--- config.mk ---
export PLATFORM = ihp-sg13g2
export DESIGN_NAME = credit_start_sequencer
export DESIGN_NICKNAME = d
export VERILOG_FILES = /design/src/rtl/credit_start_sequencer.sv
export SDC_FILE = /design/constraint.sdc
export NUM_CORES = 1
export LEC_CHECK = 0
export BUFFER_PORTS_ARGS = -buffer_cell sg13g2_buf_2
export CORE_AREA = 18 18 81 84
export CTS_CLUSTER_SIZE = 7
export DETAILED_ROUTE_END_ITERATION = 7
export DIE_AREA = 0 0 99 102
export GPL_TIMING_DRIVEN = 0
export PLACE_DENSITY = 0.74
export SYNTH_ARGS = -nofsm -noshare
export SYNTH_HDL_FRONTEND = slang
export SYNTH_SLANG_ARGS = --single-unit
--- constraint.sdc ---
create_clock -name clk_sys -period 1.3 [get_ports clk_sys]
set_clock_uncertainty 0.05 [all_clocks]
set_input_delay 0.065 -clock clk_sys [delete_from_list [all_inputs] [get_ports clk_sys]]
set_output_delay 0.065 -clock clk_sys [all_outputs]
set_load 0.01 [all_outputs]
--- src/rtl/credit_start_sequencer.sv ---
// Credit/start sequencer: expands coin/start requests into frame-timed
// coin -> gap -> start -> cooldown pulses for the galaxian core.
module credit_start_sequencer #(
  parameter int COIN_FRAMES  = 4,
  parameter int GAP_FRAMES   = 8,
  parameter int START_FRAMES = 4,
  parameter int COOL_FRAMES  = 8
) (
  input  logic clk_sys,
  input  logic reset,
  input  logic vblank,
  input  logic req_start1,
  input  logic req_start2,
  input  logic req_coin,
  output logic coin_o,
  output logic start1_o,
  output logic start2_o,
  output logic busy_o
);

  localparam int M1   = (COIN_FRAMES > GAP_FRAMES) ? COIN_FRAMES : GAP_FRAMES;
  localparam int M2   = (START_FRAMES > COOL_FRAMES) ? START_FRAMES : COOL_FRAMES;
  localparam int MAXF = (M1 > M2) ? M1 : M2;
  localparam int CW   = $clog2(MAXF + 1);

  localparam logic [CW-1:0] C_COIN  = CW'(COIN_FRAMES);
  localparam logic [CW-1:0] C_GAP   = CW'(GAP_FRAMES);
  localparam logic [CW-1:0] C_START = CW'(START_FRAMES);
  localparam logic [CW-1:0] C_COOL  = CW'(COOL_FRAMES);
  localparam logic [CW-1:0] C_ONE   = CW'(1);

  typedef enum logic [2:0] {
    S_IDLE,
    S_COIN,
    S_GAP,
    S_START,
    S_COOL
  } state_t;

  typedef enum logic [1:0] {
    SEL_P1,
    SEL_P2,
    SEL_C
  } sel_t;

  state_t        r_state;
  sel_t          r_sel;
  logic [CW-1:0] r_cnt;

  logic r_vb_q;
  logic r_s1_q;
  logic r_s2_q;
  logic r_c_q;
  logic r_p1;
  logic r_p2;
  logic r_pc;

  logic w_tick;
  logic w_rise1;
  logic w_rise2;
  logic w_risec;
  logic w_idle;
  logic w_clr1;
  logic w_clr2;
  logic w_clrc;
  logic w_last;

  assign w_tick  = vblank & ~r_vb_q;
  assign w_rise1 = req_start1 & ~r_s1_q;
  assign w_rise2 = req_start2 & ~r_s2_q;
  assign w_risec = req_coin & ~r_c_q;

  // Priority p1 > p2 > coin-only; only the winner is cleared on IDLE exit
  assign w_idle = (r_state == S_IDLE);
  assign w_clr1 = w_idle & r_p1;
  assign w_clr2 = w_idle & ~r_p1 & r_p2;
  assign w_clrc = w_idle & ~r_p1 & ~r_p2 & r_pc;
  assign w_last = w_tick & (r_cnt == C_ONE);

  always_ff @(posedge clk_sys) begin
    r_vb_q <= vblank;
    r_s1_q <= req_start1;
    r_s2_q <= req_start2;
    r_c_q  <= req_coin;
    if (reset) begin
      r_state  <= S_IDLE;
      r_sel    <= SEL_P1;
      r_cnt    <= '0;
      r_p1     <= 1'b0;
      r_p2     <= 1'b0;
      r_pc     <= 1'b0;
      coin_o   <= 1'b0;
      start1_o <= 1'b0;
      start2_o <= 1'b0;
      busy_o   <= 1'b0;
    end else begin
      r_p1 <= (r_p1 & ~w_clr1) | (w_rise1 & ~r_p1);
      r_p2 <= (r_p2 & ~w_clr2) | (w_rise2 & ~r_p2);
      r_pc <= (r_pc & ~w_clrc) | (w_risec & ~r_pc);
      unique case (r_state)
        S_IDLE: begin
          if (r_p1 | r_p2 | r_pc) begin
            r_state <= S_COIN;
            r_cnt   <= C_COIN;
            coin_o  <= 1'b1;
            busy_o  <= 1'b1;
            if (r_p1)      r_sel <= SEL_P1;
            else if (r_p2) r_sel <= SEL_P2;
            else           r_sel <= SEL_C;
          end
        end
        S_COIN: begin
          if (w_last) begin
            coin_o <= 1'b0;
            if (r_sel == SEL_C) begin
              r_state <= S_COOL;
              r_cnt   <= C_COOL;
            end else begin
              r_state <= S_GAP;
              r_cnt   <= C_GAP;
            end
          end else if (w_tick) begin
            r_cnt <= r_cnt - C_ONE;
          end
        end
        S_GAP: begin
          if (w_last) begin
            r_state  <= S_START;
            r_cnt    <= C_START;
            start1_o <= (r_sel == SEL_P1);
            start2_o <= (r_sel == SEL_P2);
          end else if (w_tick) begin
            r_cnt <= r_cnt - C_ONE;
          end
        end
        S_START: begin
          if (w_last) begin
            r_state  <= S_COOL;
            r_cnt    <= C_COOL;
            start1_o <= 1'b0;
            start2_o <= 1'b0;
          end else if (w_tick) begin
            r_cnt <= r_cnt - C_ONE;
          end
        end
        S_COOL: begin
          if (w_last) begin
            r_state <= S_IDLE;
            busy_o  <= 1'b0;
          end else if (w_tick) begin
            r_cnt <= r_cnt - C_ONE;
          end
        end
        default: begin
          r_state  <= S_IDLE;
          coin_o   <= 1'b0;
          start1_o <= 1'b0;
          start2_o <= 1'b0;
          busy_o   <= 1'b0;
        end
      endcase
    end
  end

endmodule

--- ihp-sg13g2_excerpts/config.mk ---
# Some lines of ihp-sg13g2/config.mk
# The design's config.mk overrides what is set with ?=.
export DONT_USE_CELLS += \
sg13g2_lgcp_1 \
sg13g2_sighold \
sg13g2_slgcp_1 \
sg13g2_dfrbp_2
export IO_PLACER_V ?= Metal2
export IO_PLACER_H ?= Metal3
export MIN_ROUTING_LAYER    ?= Metal2
export MAX_ROUTING_LAYER    ?= Metal5
--- ihp-sg13g2_excerpts/tech.lef ---
# Some lines of ihp-sg13g2/lef/sg13g2_tech.lef
LAYER Metal1
  TYPE ROUTING ;
  DIRECTION HORIZONTAL ;
  PITCH 0.42 ;
  WIDTH 0.16 ;
END Metal1
LAYER Metal2
  TYPE ROUTING ;
  DIRECTION VERTICAL ;
  PITCH 0.48 ;
  WIDTH 0.20 ;
END Metal2
LAYER Metal3
  TYPE ROUTING ;
  DIRECTION HORIZONTAL ;
  PITCH 0.42 ;
  WIDTH 0.20 ;
END Metal3
LAYER Metal4
  TYPE ROUTING ;
  DIRECTION VERTICAL ;
  PITCH 0.48 ;
  WIDTH 0.20 ;
END Metal4
LAYER Metal5
  TYPE ROUTING ;
  DIRECTION HORIZONTAL ;
  PITCH 0.42 ;
  WIDTH 0.20 ;
END Metal5
# Some lines of ihp-sg13g2/lef/sg13g2_stdcell.lef
SITE CoreSite
  CLASS CORE ;
  SIZE 0.48 BY 3.78 ;
END CoreSite
--- ihp-sg13g2_excerpts/setRC.tcl ---
# Some lines of ihp-sg13g2/setRC.tcl
# kohm/um and pF/um, for estimates until the routed wires are extracted.
set_layer_rc -layer Metal2 -resistance 2.53519E-03 -capacitance 1.69121E-04
set_layer_rc -layer Metal3 -resistance 1.54329E-03 -capacitance 1.82832E-04
set_layer_rc -layer Metal4 -resistance 6.31424E-04 -capacitance 1.66454E-04
set_layer_rc -layer Metal5 -resistance 6.84051E-04 -capacitance 8.57431E-05
set_wire_rc -signal -resistance 2.07259E-03 -capacitance 1.73072E-04
set_wire_rc -clock -resistance 2.48603E-03 -capacitance 1.44812E-04
--- ihp-sg13g2_excerpts/cells.lib ---
/* Excerpt of the cell library that the flow read, with its values unchanged. Cells: for some kinds
   of gate, the type with the most total area after synthesis of the first run. Some cells of the
   worst setup path after synthesis of the first run are included. Delay tables are given for some
   arcs of that path. Other cells, attributes and tables are omitted. */
/* ihp-sg13g2/lib/sg13g2_stdcell_typ_1p20V_25C.lib */
library (sg13g2_stdcell_typ_1p20V_25C) {
  delay_model : table_lookup;
  capacitive_load_unit (1,pf);
  leakage_power_unit : "1pW";
  time_unit : "1ns";
  voltage_unit : "1V";
  nom_temperature : 25;
  nom_voltage : 1.2;
  operating_conditions (sg13g2_stdcell_typ_1p20V_25C) {
    process : 1;
    temperature : 25;
    voltage : 1.2;
  }
  lu_table_template (TIMING_DELAY_7x7ds1) {
    variable_1 : input_net_transition;
    variable_2 : total_output_net_capacitance;
  }
  cell (sg13g2_a21oi_1) {
    area : 9.072;
    cell_leakage_power : 114.477;
    pin (Y) {
      direction : "output";
      function : "!((A1*A2)+B1)";
    }
    pin (A1) {
      direction : "input";
      capacitance : 0.00301392;
      rise_capacitance : 0.00298592;
      fall_capacitance : 0.00304192;
    }
    pin (A2) {
      direction : "input";
      capacitance : 0.00304949;
      rise_capacitance : 0.00309582;
      fall_capacitance : 0.00300316;
    }
    pin (B1) {
      direction : "input";
      capacitance : 0.00287829;
      rise_capacitance : 0.0029488;
      fall_capacitance : 0.00280779;
    }
  }
  cell (sg13g2_and2_1) {
    area : 9.072;
    pin (X) {
      direction : "output";
      function : "(A*B)";
      timing () {
        related_pin : "B";
        timing_sense : positive_unate;
        timing_type : combinational;
        cell_rise (TIMING_DELAY_7x7ds1) {
          index_1 ("0.0186, 0.0966, 0.174, 0.3294, 0.6408, 1.263, 2.5074");
          index_2 ("0.001, 0.0234, 0.039, 0.0648, 0.108, 0.18, 0.3");
          values ( \
            "0.0708644, 0.139707, 0.183297, 0.254913, 0.374553, 0.573992, 0.906072", \
            "0.101782, 0.171414, 0.21506, 0.286705, 0.406499, 0.60576, 0.938076", \
            "0.12286, 0.19369, 0.237393, 0.309169, 0.428788, 0.628273, 0.960245", \
            "0.153264, 0.226618, 0.270243, 0.341977, 0.461873, 0.661303, 0.993491", \
            "0.194895, 0.275986, 0.319144, 0.390797, 0.510158, 0.709518, 1.04161", \
            "0.249501, 0.343695, 0.388548, 0.460117, 0.57928, 0.778562, 1.11102", \
            "0.321032, 0.436225, 0.485923, 0.559083, 0.679413, 0.879465, 1.2122" \
          );
        }
      }
    }
    pin (A) {
      direction : "input";
      capacitance : 0.00254256;
      rise_capacitance : 0.00254437;
      fall_capacitance : 0.00254074;
    }
    pin (B) {
      direction : "input";
      capacitance : 0.00253612;
      rise_capacitance : 0.0025895;
      fall_capacitance : 0.00248274;
    }
  }
  cell (sg13g2_dfrbpq_1) {
    area : 48.9888;
    cell_leakage_power : 510.516;
    pin (Q) {
      direction : "output";
      function : "IQ";
    }
    pin (CLK) {
      direction : "input";
      capacitance : 0.00276968;
      rise_capacitance : 0.00296935;
      fall_capacitance : 0.00253673;
    }
    pin (D) {
      direction : "input";
      capacitance : 0.00141962;
      rise_capacitance : 0.00140953;
      fall_capacitance : 0.00142972;
    }
    pin (RESET_B) {
      direction : "input";
      capacitance : 0.00508666;
      rise_capacitance : 0.00509659;
      fall_capacitance : 0.00507838;
    }
    ff (IQ,IQN) {
      clear : "RESET_B'";
      clocked_on : "CLK";
      next_state : "D";
    }
  }
  cell (sg13g2_nor3_2) {
    area : 16.3296;
    pin (Y) {
      direction : "output";
      function : "!(A+B+C)";
      timing () {
        related_pin : "C";
        timing_sense : negative_unate;
        timing_type : combinational;
        cell_rise (TIMING_DELAY_7x7ds1) {
          index_1 ("0.0186, 0.0966, 0.174, 0.3294, 0.6408, 1.263, 2.5074");
          index_2 ("0.001, 0.0468, 0.078, 0.1296, 0.216, 0.36, 0.6");
          values ( \
            "0.0462979, 0.253526, 0.390759, 0.617562, 0.997037, 1.62928, 2.68308", \
            "0.0695274, 0.282839, 0.420789, 0.648393, 1.02916, 1.66096, 2.71514", \
            "0.0837911, 0.313448, 0.451341, 0.678827, 1.05892, 1.69223, 2.74592", \
            "0.103388, 0.372808, 0.514885, 0.74282, 1.1224, 1.75539, 2.80949", \
            "0.131708, 0.469908, 0.631673, 0.872589, 1.25616, 1.88833, 2.94145", \
            "0.171893, 0.606864, 0.806901, 1.08925, 1.50625, 2.1514, 3.20189", \
            "0.229713, 0.794729, 1.05377, 1.40776, 1.91268, 2.63493, 3.73142" \
          );
        }
      }
    }
    pin (A) {
      direction : "input";
      capacitance : 0.00575969;
      rise_capacitance : 0.00569391;
      fall_capacitance : 0.00582547;
    }
    pin (B) {
      direction : "input";
      capacitance : 0.0057518;
      rise_capacitance : 0.00575015;
      fall_capacitance : 0.00575344;
    }
    pin (C) {
      direction : "input";
      capacitance : 0.00557185;
      rise_capacitance : 0.00574315;
      fall_capacitance : 0.00540054;
    }
  }
  cell (sg13g2_o21ai_1) {
    area : 9.072;
    cell_leakage_power : 126.64;
    pin (Y) {
      direction : "output";
      function : "!((A1+A2)*B1)";
    }
    pin (A1) {
      direction : "input";
      capacitance : 0.00337155;
      rise_capacitance : 0.00346418;
      fall_capacitance : 0.00327892;
    }
    pin (A2) {
      direction : "input";
      capacitance : 0.0033406;
      rise_capacitance : 0.00352754;
      fall_capacitance : 0.00315366;
    }
    pin (B1) {
      direction : "input";
      capacitance : 0.00320963;
      rise_capacitance : 0.00329962;
      fall_capacitance : 0.00311964;
    }
  }
}
* Word-level counts from Yosys, hierarchy flattened *
Index checks and enable logic that the tools add are counted.

storage, ports and cells
  register bits = 20
  bits in latches = 0
  memory bits (writable) = 0
  bits in read-only memories = 0
  bits of input ports = 6
  output and inout bits = 4
  memories = 0

operators by class
  add/subtract/negate cells = 1
  multipliers = 0
  divide/modulo/power cells = 0
  order comparisons = 0
  eq/ne operators = 13
  shift operators = 0
  muxes and demuxes = 23
  bitwise logic cells = 34
  reduce and logical (&&, ||, !) cells = 13

operator list
  operator               count
  $mux W4                5
  $mux W3                6
  $and A1 B1 Y1          16
  $pmux W4 S4            1
  $pmux W3 S5            1
  $not A1 Y1             13
  $pmux W1 S3            4
  $reduce_and A3 Y1      4
  $ne A2 B2 Y1 const B   5
  $reduce_or A3 Y1       3
  $eq A3 B2 Y1 const B   2
  $or A1 B1 Y1           5
  $reduce_and A5 Y1      1
  $eq A4 B1 Y1 const B   1
  $mux W1                4
  $mux W2                2
  $reduce_bool A4 Y1     1
  $sub A4 B1 Y4 const B  1
  $eq A3 B1 Y1 const B   1
  $eq A3 B3 Y1 const B   1
  $logic_not A3 Y1       1
  $eq A2 B1 Y1 const B   1
  $eq A2 B2 Y1 const B   1
  $logic_not A2 Y1       1
  other kinds (3)        3

* Logic depth before layout (Yosys ltp) *
Gate-level depths: netlist of the first run.

  word-level depth = 7
  depth in mapped cells = 7
  mapped depth without buffers = 5

* Worst setup path after synthesis of the first run *
OpenSTA, ideal clock, no wires.

  kind = reg-to-reg
  start = register r_cnt[1]
  end = register start1_o
  arrival time = 0.815 ns
  required time = 1.128 ns
  setup slack = 0.314 ns
  stages on the path, launching flop included = 6
  path buffers = 0
  clock period less this slack = 0.986 ns
  cells stage by stage = dfrbpq_1 or3_1 nor3_2 and2_1 a21o_1 mux2_1

between the ends
  longest elaborated chain between the ends = 4
  elaborated cells on any way between the ends = 5
  classes of those cells = eq/ne: 3; bitwise: 1; reduce/logical: 1

RTL lines
  item                             line  text
  start, declared                  48    logic [CW-1:0] r_cnt;
  start signal, assigned           123   r_cnt <= r_cnt - C_ONE;
  start signal, assigned           133   r_cnt <= r_cnt - C_ONE;
  start signal, assigned           143   r_cnt <= r_cnt - C_ONE;
  $eq A4 B1 Y1 (*)                 78    assign w_last = w_tick & (r_cnt == C_ONE);
  $and A1 B1 Y1 (*)                78
  $ne A2 B2 Y1 (no line)           --
  $reduce_and A3 Y1 (no line) (*)  --
  end signal, assigned             130   start1_o <= (r_sel == SEL_P1);
  end, declared                    16    output logic start1_o,

Every way passes the cells marked *; elsewhere a longest branch is shown, timed or not.
A chain may end at the register's enable or synchronous reset.

* Worst setup path in the final report of the first run *
  start = register r_state[1]
  end = register r_cnt[2]

between the ends
  longest elaborated chain between the ends = 4
  elaborated cells on any way between the ends = 11
  classes of those cells = eq/ne: 6; mux: 1; reduce/logical: 4

RTL lines
  item                                                 line  text
  start, declared                                      46    state_t r_state;
  start signal, assigned                               86    r_state <= S_IDLE;
  start signal, assigned                               103   r_state <= S_COIN;
  start signal, assigned                               116   r_state <= S_COOL;
  $eq A3 B2 Y1 / $eq A3 B1 Y1 (equally long branches)  100   unique case (r_state)
  $reduce_or A2 Y1 (no line)                           --
  $reduce_bool A4 Y1 (no line)                         --
  $reduce_and A3 Y1 (no line)                          --

Several ways; a longest one is shown, not always the timed one.

* The excerpt's cells in the synthesized netlist of the first run *
instances and area
  library cell                   count  area (µm²)
  dfrbpq_1                       20     979.8
  a21oi_1                        14     127.0
  o21ai_1                        10     90.7
  nor3_2                         1      16.3
  and2_1                         1      9.1
  types not in the excerpt (26)  76     758.3
  total                          122    1981.2

* Slew, load and delay along the worst setup path after synthesis of the first run *
OpenSTA, ideal clock, no wires.

start of the path
  kind = reg-to-reg
  clock arrival at the launching flip-flop = 0.0000 ns

arc by arc
  library cell  arc       transitions   input transition (ns)  load capacitance (pF)  cell delay (ns)  arrival at the output (ns)
  dfrbpq_1      CLK to Q  rise to fall  0.0000                 0.0192                 0.1899           0.1899
  or3_1         A to X    fall to fall  0.0667                 0.0134                 0.1912           0.3811
  nor3_2        C to Y    fall to rise  0.0654                 0.0052                 0.0796           0.4607
  and2_1        B to X    rise to rise  0.0779                 0.0057                 0.1090           0.5696
  a21o_1        B1 to X   rise to rise  0.0381                 0.0102                 0.0888           0.6584
  mux2_1        S to X    rise to fall  0.0569                 0.0014                 0.1563           0.8146

at the end point
  arrival time = 0.8146 ns
  required time = 1.1282 ns
  setup slack = 0.3136 ns

==> results of run 1 <==
## synth_stat cells (all sizes together) (3+ instances only)
cell / number / area, µm²
buf: 4 / 68.9
nor3: 10 / 98.0
nand3: 4 / 36.3
nand2b: 3 / 27.2
nand2: 6 / 47.2
a21o: 3 / 39.9
o21ai: 10 / 90.7
or2: 3 / 27.2
nor2b: 5 / 45.4
mux2: 3 / 54.4
nor4: 3 / 32.7
a21oi: 14 / 127
nor2: 13 / 102
dfrbpq: 20 / 980
inv: 7 / 38.1
## state kept, by name, summed over array words and instances (netlist names)
register  flops
r_s1_q        1
busy_o        1
r_cnt         4
r_p2          1
r_pc          1
r_sel         2
r_vb_q        1
start2_o      1
r_p1          1
coin_o        1
start1_o      1
r_c_q         1
r_s2_q        1
r_state       3
## through the flow
stage          utilization  worst slack (ns)  std cells
5_1_grt              0.589            0.0216        164
2_1_floorplan            -             0.314        141
3_3_place_gp         0.549             0.230        150
3_5_place_dp         0.556            0.0266        154
4_1_cts              0.588            0.0125        164
6_report             0.589             0.112        164
## critical path, stage by stage (launching register included)
cell	delay (ns)
dfrbpq_1	0.19
buf_8	0.07
buf_2	0.11
nor2_2	0.08
buf_2	0.14
and4_1	0.19
a21o_2	0.08
a22oi_1	0.07
o21ai_1	0.10
## path summary, 6_finish.rpt
| check | slack (ns) | cells after the start | end | start |
|---|---|---|---|---|
| max | 0.11 | 8 | r_cnt[2] | r_state[1] |
| min | 0.26 | 3 | r_p1 | r_s1_q |
| max reg2reg | 0.11 | 8 | r_cnt[2] | r_state[1] |
| min reg2reg | 0.26 | 3 | r_p1 | r_s1_q |
## power breakdown
group,internal [mW],switching [mW]
Combinational,0.0641,0.0796
Clock,0.0765,0.126
Sequential,0.867,0.0199
Total,1.01,0.226
## placed cells by master, fill, tap and decap left out, types with 3 or more instances in the layout
cell	n
nand3_1	4
o21ai_1	10
buf_2	16
nor3_1	9
or2_1	3
nor2_1	11
buf_1	3
nor4_1	3
mux2_1	3
nand2_1	5
nand2b_1	3
dlygate4sd3_1	5
a21oi_1	14
nor2b_1	5
inv_1	7
tiehi	20
dfrbpq_1	20
## per-layer routing
| layer | vias to the layer above | wire length [µm] | share of wire |
|---|---|---|---|
| Metal5 | - | 0 | 0 |
| Metal2 | 391 | 1610 | 0.52 |
| Metal4 | 0 | 199 | 0.064 |
| Metal3 | 45 | 1300 | 0.42 |
| Metal1 | 510 | - | - |
## cell type report
| cell class | instances | area (µm²) | share of cell area |
|---|---|---|---|
| flip-flops and latches | 20 | 980 | 0.415 |
| multi-input cells | 90 | 887 | 0.376 |
| repair buffers | 18 | 196 | 0.0830 |
| tie cells | 20 | 145 | 0.0615 |
| plain buffers | 4 | 68.9 | 0.0292 |
| clock buffers | 5 | 45.4 | 0.0192 |
| inverters | 7 | 38.1 | 0.0161 |
## cells by family after synthesis
| group | share of synthesized area |
|---|---|
| compound gates | 0.148 |
| simple gates | 0.272 |
| other cells | 0.00366 |
| buf+inv | 0.0540 |
| flops | 0.495 |
| mux | 0.0275 |
## what timing repair did
action / in CTS / in global routing
endpoints found under the hold margin: 5 / 0
resized for setup: 0 / 2
setup endpoints to repair: 0 / 4
hold buffers: 5 / 0
==> run metrics, run 1 <==
DRC 0; gr busiest metal Metal2; post-synth cell types 31; Synth warnings 1; Hold Violations, Final 0; Period minus WS final 1.19 ns; Antenna diodes 0; Tcrit/Tclk final 0.914; leak pwr 112 nW; vias in the first global route 953; CTS Buffer Depth 2; filler cell count approximately 230; CP Data Required Time 1.32 ns; crit start category register; Nets 172; total power draw 1.23 mW; detailed-route via count ~950; port bufs 9; max-slew violation count 0; tapcell count 0; H-tree levels 2; initial DRC count 91; Initial Util 0.494; Hold Slack 0.263 ns; Core ar. 4010 µm²; Slew headroom 0.921; Top FF cell, synth dfrbpq_1; Metal2 Use GR 0.129; worst setup path class reg2reg; Root Driver buf_2; routed len/inst 19.0 µm; Syn Std Cell Area 1980 µm²; worst-path fanout max 8; Metal4 Use GR 0.000940; first drt pass iteration count 4; Tot GR Track Use 0.0496; post-route cell area 2360 µm²; largest net degree at the start of global routing 9; layout cell share with drive strength beyond 1 0.152; global route overflow 0; clock-pin slew on the worst setup and hold paths 0.06 ns; postcts setup bufs 0; drt via density 5.77; PD cells 522 nW/µm²; Worst-Skew Late Latency 0.19 ns; placer congestion estimate 0.454; setup TNS 0 ns; die footprint 10100 µm²; cells after synthesis roughly 120; Post-Syn Area per Cell approximately 16 µm²; DP HPWL 2.29 mm; sequential area share after synthesis 0.495; first-pass GRT wire length 5.42 mm; row count 17; VDD IR max roughly 0.005 V; RSZ-0062 raised after global routing false; Die X 99 µm; CTS tree done; worst slew pin tran 0.197 ns; I/O pin cnt 10; initial antenna violation count 0; Synth Register Bits 20; critical path arrival 1.20 ns; f_max about 840 MHz; clk sinks 20; Detailed Route WL between 3 and 4 mm; Die H 102 µm; outcome finished clean; total CTS buffers 5; area growth from synthesis to layout 19.1%; setup violators final 0; HP Class reg2reg; grt Metal3 use 0.0743; max-fanout violation count 0; post-route ant nets 0; Post-DP Area 2230 µm²; max_cap viols 0; Setup crit end kind register
No activity file was read; power rests on OpenSTA's default activity.
==> run 2, diff against run 1 <==
--- a/config.mk
+++ b/config.mk
@@ -5,13 +5,14 @@
 export SDC_FILE = /design/constraint.sdc
 export NUM_CORES = 1
 export LEC_CHECK = 0
+export ABC_AREA = 1
 export BUFFER_PORTS_ARGS = -buffer_cell sg13g2_buf_2
 export CORE_AREA = 18 18 81 84
 export CTS_CLUSTER_SIZE = 7
 export DETAILED_ROUTE_END_ITERATION = 7
 export DIE_AREA = 0 0 99 102
 export GPL_TIMING_DRIVEN = 0
-export PLACE_DENSITY = 0.74
+export PLACE_DENSITY = 0.72
 export SYNTH_ARGS = -nofsm -noshare
 export SYNTH_HDL_FRONTEND = slang
 export SYNTH_SLANG_ARGS = --single-unit
==> run metrics, run 2 <==
Synth area leader dfrbpq_1; cells after synthesis roughly 130; Period minus WS final roughly 1.1 ns; placer congestion estimate 0.455; largest net degree at the start of global routing 9; CTS tree done; Syn Std Cell Area 1900 µm²; total power draw 2.09 mW; worst slew pin tran approximately 0.28 ns; detailed-route via count 898; clock-pin slew on the worst setup and hold paths 0.05 ns; most common cell after layout, fill and taps aside nand2_1; R2R setup slack 0.22 ns; area growth from synthesis to layout 18.6%; Synth Register Bits 20; wire length on Metal2 roughly 1.6 mm; routed len/inst between 15 and 20 µm; drt via density 5.28; row count 17; max-fanout violation count 0; H-tree levels 2; CTS Buffer Depth 2; Critical Path Slowest Stage Cell dlygate4sd3_1; layout cell share with drive strength beyond 1 0.171; hold depth 2; clk sinks 20; Hold Violations, Final 0; Worst-Skew Late Latency 0.20 ns; initial antenna violation count 0; post-synth cell types 18; Nets 178; global route overflow 0; Largest regs r_cnt (4), r_state (3), r_sel (2); setup violators final 0; post-cts gate resize count 0; worst path cell trace dlygate4sd3_1, buf_2, inv_1, nor2_2, nand3_1, o21ai_1, nand2_1, nor2b_1; f_max 915 MHz; max reg flops 4; Setup crit end kind register; vias in the first global route ~860; DP HPWL between 2 and 2.5 mm; postcts setup bufs 0; worst-path fanout max 4; DRC 0; most common cell in the netlist nand2_1; critical path arrival 1.13 ns; HP Class reg2reg; synth cell count leaders 22 x nand2_1, 20 x dfrbpq_1, 14 x a21oi_1; PD cells approximately 930 nW/µm²; outcome finished clean; Synth warnings 1; Top FF cell, synth dfrbpq_1; initial DRC count 87; post-route ant nets 0; sequential area share after synthesis 0.516; Hold Buf Count CTS 5; Antenna diodes 0; family with the most delay on the worst path buffers and inverters; port bufs 9; Die H 102 µm; Tot GR Track Use 0.0472; tapcell count 0; max_cap viols 0; Hold Slack 0.260 ns; crit start category input pin; die footprint between 10000 and 15000 µm²; max-slew violation count 0; Hold Path End coin_o; Tcrit/Tclk final 0.840; Reg-to-Reg Start r_state[2]; most frequent cells in the layout 22 x nand2_1, 20 x dfrbpq_1, 20 x tiehi; CP Data Required Time between 1 and 1.5 ns; first-pass GRT wire length 5.06 mm; Largest Register r_cnt; max incr delay on CP between 0.3 and 0.4 ns; dpl ws between 0.2 and 0.25 ns; Initial Util 0.474; DR WL Metal4 between 60 and 70 µm; total CTS buffers 5; final setup margin 0.208 ns; Slew headroom 0.890; Detailed Route WL 2.88 mm; worst setup path class in2reg; Post-Syn Area per Cell 14.5 µm²; Root Driver buf_2; VDD IR max 0.00554 V; RSZ-0062 raised after global routing false; setup TNS 0 ns; Worst Reg2Reg Path Length in Cells 7; first drt pass iteration count 4; top cell type's share of synthesized area 0.516; ranking of synthesized cells by area dfrbpq_1 52%, nand2_1 8.4%, a21oi_1 6.7%, o21ai_1 4.8%, nand3_1 4.3%; hold path start coin_o; I/O pin cnt 10; Core ar. 4010 µm²; WL Metal3 1.19 mm; leak pwr 118 nW; Die X roughly 99 µm; worst r2r dst r_cnt[3]; post-layout util 0.562; Buffers & Inverters on Critical Path 3
[run 2: per-layer routing]
| layer | share of wire | up-vias | track usage |
|---|---|---|---|
| Metal2 | 0.57 | 378 | 0.125 |
| Metal4 | 0.022 | 0 | 0.000470 |
| Metal1 | - | 499 | - |
| Metal5 | 0 | - | 0 |
| Metal3 | 0.41 | 21 | 0.0695 |
[run 2: worst max path at each step]
stage,start,end,cells after the start
after global routing,r_state[2],r_cnt[3],7
after floorplan,r_cnt[0],start1_o,6
after detailed placement,r_state[2],r_cnt[3],7
final,vblank,start1_o,8
after CTS,vblank,start2_o,8
after global placement,r_cnt[0],start2_o,6
[run 2: stage by stage]
stage,instances,area [µm²]
2_1_floorplan,150,2040
3_3_place_gp,159,2120
3_5_place_dp,160,2130
4_1_cts,170,2250
5_1_grt,170,2250
6_report,170,2250
[run 2: cell families after synthesis]
group,share of synthesized area
and+or+nand+nor,0.290
AOI/OAI and AO/OA,0.122
DFF,0.516
other,0.00382
buffers and inverters,0.0678
[run 2: final cells by class]
cell class	count	area, µm²
Fill cell	228	1760
Sequential cell	20	980
Multi-Input combinational cell	90	784
Timing Repair Buffer	15	171
Tie cell	20	145
Inverter	19	122
Clock buffer	5	45.4
Buffer	1	7.26
[run 2: power by group]
group / total, mW / switching (mW) / internal, mW
Sequential: 1.12 / 0.0828 / 1.04
Combinational: 0.761 / 0.486 / 0.275
Clock: 0.200 / 0.124 / 0.0764
Total: 2.09 / 0.693 / 1.39
[run 2: tightest hold or removal path, stage by stage (launching register included)]
cell and delay, ns:
dfrbpq_1 0.19, nand2_1 0.04, a21oi_1 0.05
==> run 3, diff against run 2 <==
--- a/config.mk
+++ b/config.mk
@@ -5,14 +5,14 @@
 export SDC_FILE = /design/constraint.sdc
 export NUM_CORES = 1
 export LEC_CHECK = 0
-export ABC_AREA = 1
+export ABC_AREA = 0
 export BUFFER_PORTS_ARGS = -buffer_cell sg13g2_buf_2
 export CORE_AREA = 18 18 81 84
 export CTS_CLUSTER_SIZE = 7
 export DETAILED_ROUTE_END_ITERATION = 7
 export DIE_AREA = 0 0 99 102
 export GPL_TIMING_DRIVEN = 0
-export PLACE_DENSITY = 0.72
+export PLACE_DENSITY = 0.77
 export SYNTH_ARGS = -nofsm -noshare
 export SYNTH_HDL_FRONTEND = slang
 export SYNTH_SLANG_ARGS = --single-unit
==> constraint.sdc (replaced) <==
create_clock -name clk_sys -period 0.9 [get_ports clk_sys]
set_clock_uncertainty 0.05 [all_clocks]
set_input_delay 0.045 -clock clk_sys [delete_from_list [all_inputs] [get_ports clk_sys]]
set_output_delay 0.045 -clock clk_sys [all_outputs]
set_load 0.01 [all_outputs]
==> run metrics, run 3 (same netlist as run 1, synthesis figures left out) <==
Period minus WS final 1.03 ns; crit start category register; VDD IR max 0.00523 V; Cell Count Post-Placement about 150; worst-path fanout max 4; post-route cell area 2620 µm²; DP HPWL 2.35 mm; HP Class in2reg; Slew headroom 0.923; routed len/inst 19.9 µm; most frequent cells in the layout 20 x tiehi, 19 x buf_1, 17 x buf_2; Tot GR Track Use 0.0561; worst setup path class reg2reg; Non-Filler Instances 184; drt via density 5.80; die footprint 10100 µm²; post-layout util 0.652; R2R setup slack -0.13 ns; most common cell after layout, fill and taps aside tiehi; H-tree levels 2; max_cap viols 0; Nets 190; worst slew pin tran around 0.2 ns; critical path arrival 1.07 ns; Clock Power Share 0.176; placer congestion estimate 0.456; I/O pin cnt 10; setup violators final 14; max-fanout violation count 0; CP Data Required Time 0.94 ns; f_max 974 MHz; port bufs 9; max reg flops 4; row count 17; final setup margin -0.126 ns; filler cell count between 200 and 250; Largest regs r_cnt (4), r_state (3), r_sel (2); switching pwr 362 µW; Largest Register r_cnt; global route overflow 0; Root Driver buf_2; area growth from synthesis to layout 32.1%; Die X between 90 and 100 µm; layout cell share with drive strength beyond 1 0.239; Detailed Route WL 3.66 mm; largest net degree at the start of global routing 9; Logic pwr share 0.143; Flop pwr share 0.682; DRC 0; Post-DP Area between 2000 and 2500 µm²; initial DRC count between 90 and 100; Tcrit/Tclk final 1.14; initial antenna violation count 0; post-route ant nets 0; first-pass GRT wire length just over 6 mm; tapcell count 0; clock-pin slew on the worst setup and hold paths 0.06 ns; RSZ-0062 raised after global routing true; dpl ws -0.257 ns; Hold Slack 0.0581 ns; setup TNS -1.33 ns; Antenna diodes 0; Die H 102 µm; max-slew violation count 0; total power draw 1.88 mW; CTS tree done; Core ar. approximately 4000 µm²; failing checks setup timing; CTS Buffer Depth 2; Hold Violations, Final 0; vias in the first global route 1042; leak pwr 103 nW; detailed-route via count roughly 1100; sw frac 0.192; PD cells 720 nW/µm²; Worst-Skew Late Latency roughly 0.2 ns; first drt pass iteration count 5; Initial Util 0.494; outcome finished, violations left; total CTS buffers 5; clk sinks 20; Setup crit end kind register; internal power 1.52 mW
-- run 3: cell types whose count changed in the layout (fill, tap and decap cells not counted), sizes merged, moves of 3 or more --
cell | before | now
nand3 | 9 | 4
mux2 | 0 | 3
inv | 19 | 7
nand2 | 24 | 6
nor4 | 0 | 3
a21o | 0 | 3
buf | 16 | 42
or2 | 0 | 3
nor2 | 17 | 13
-- run 3: final timing paths --
check	start	to	depth (start not counted)
setup / recovery	r_cnt[2]	start1_o	5
hold / removal	reset	r_cnt[3]	3
setup reg to reg	r_cnt[2]	start1_o	5
hold reg to reg	r_s1_q	r_p1	3
-- run 3: routing by layer --
metal	vias to the layer above	global-route usage	routed length (µm)
Metal4	0	0.00141	191
Metal3	44	0.0732	1350
Metal1	548	-	-
Metal5	-	0	0
Metal2	476	0.159	2120
-- run 3: cell type report --
class | count | area (µm²) | share of cell area
timing repair buffer | 37 | 392 | 0.150
buffer | 3 | 54.4 | 0.0208
sequential | 20 | 991 | 0.379
inverter | 7 | 39.9 | 0.0153
multi-input combinational | 90 | 934 | 0.357
clock buffer | 7 | 59.9 | 0.0229
tie | 20 | 145 | 0.0555
-- run 3: worst max-delay path, stage by stage, from the launching register on --
cell      delay [ns]
dfrbpq_2        0.20
or3_1           0.19
nor3_2          0.09
and2_1          0.12
a21o_1          0.10
mux2_1          0.16
-- run 3: timing repair --
action                                  4_1_cts  5_1_grt
hold buffers                                  5        0
pin swaps                                    12        6
resized for setup                            17        9
gates cloned                                  0        0
setup buffers                                14        5
hold endpoints to repair                      7        0
endpoints found under the setup margin       16       16
-- run 3: power by group through the flow --
stage | clock, mW | combinational, mW | sequential, mW
after global routing | 0.396 | 0.299 | 1.28
after global placement | 0 | 0.184 | 1.30
after floorplan | 0 | 0.139 | 1.30
after CTS | 0.343 | 0.238 | 1.28
after detailed placement | 0 | 0.192 | 1.30
final | 0.331 | 0.269 | 1.28
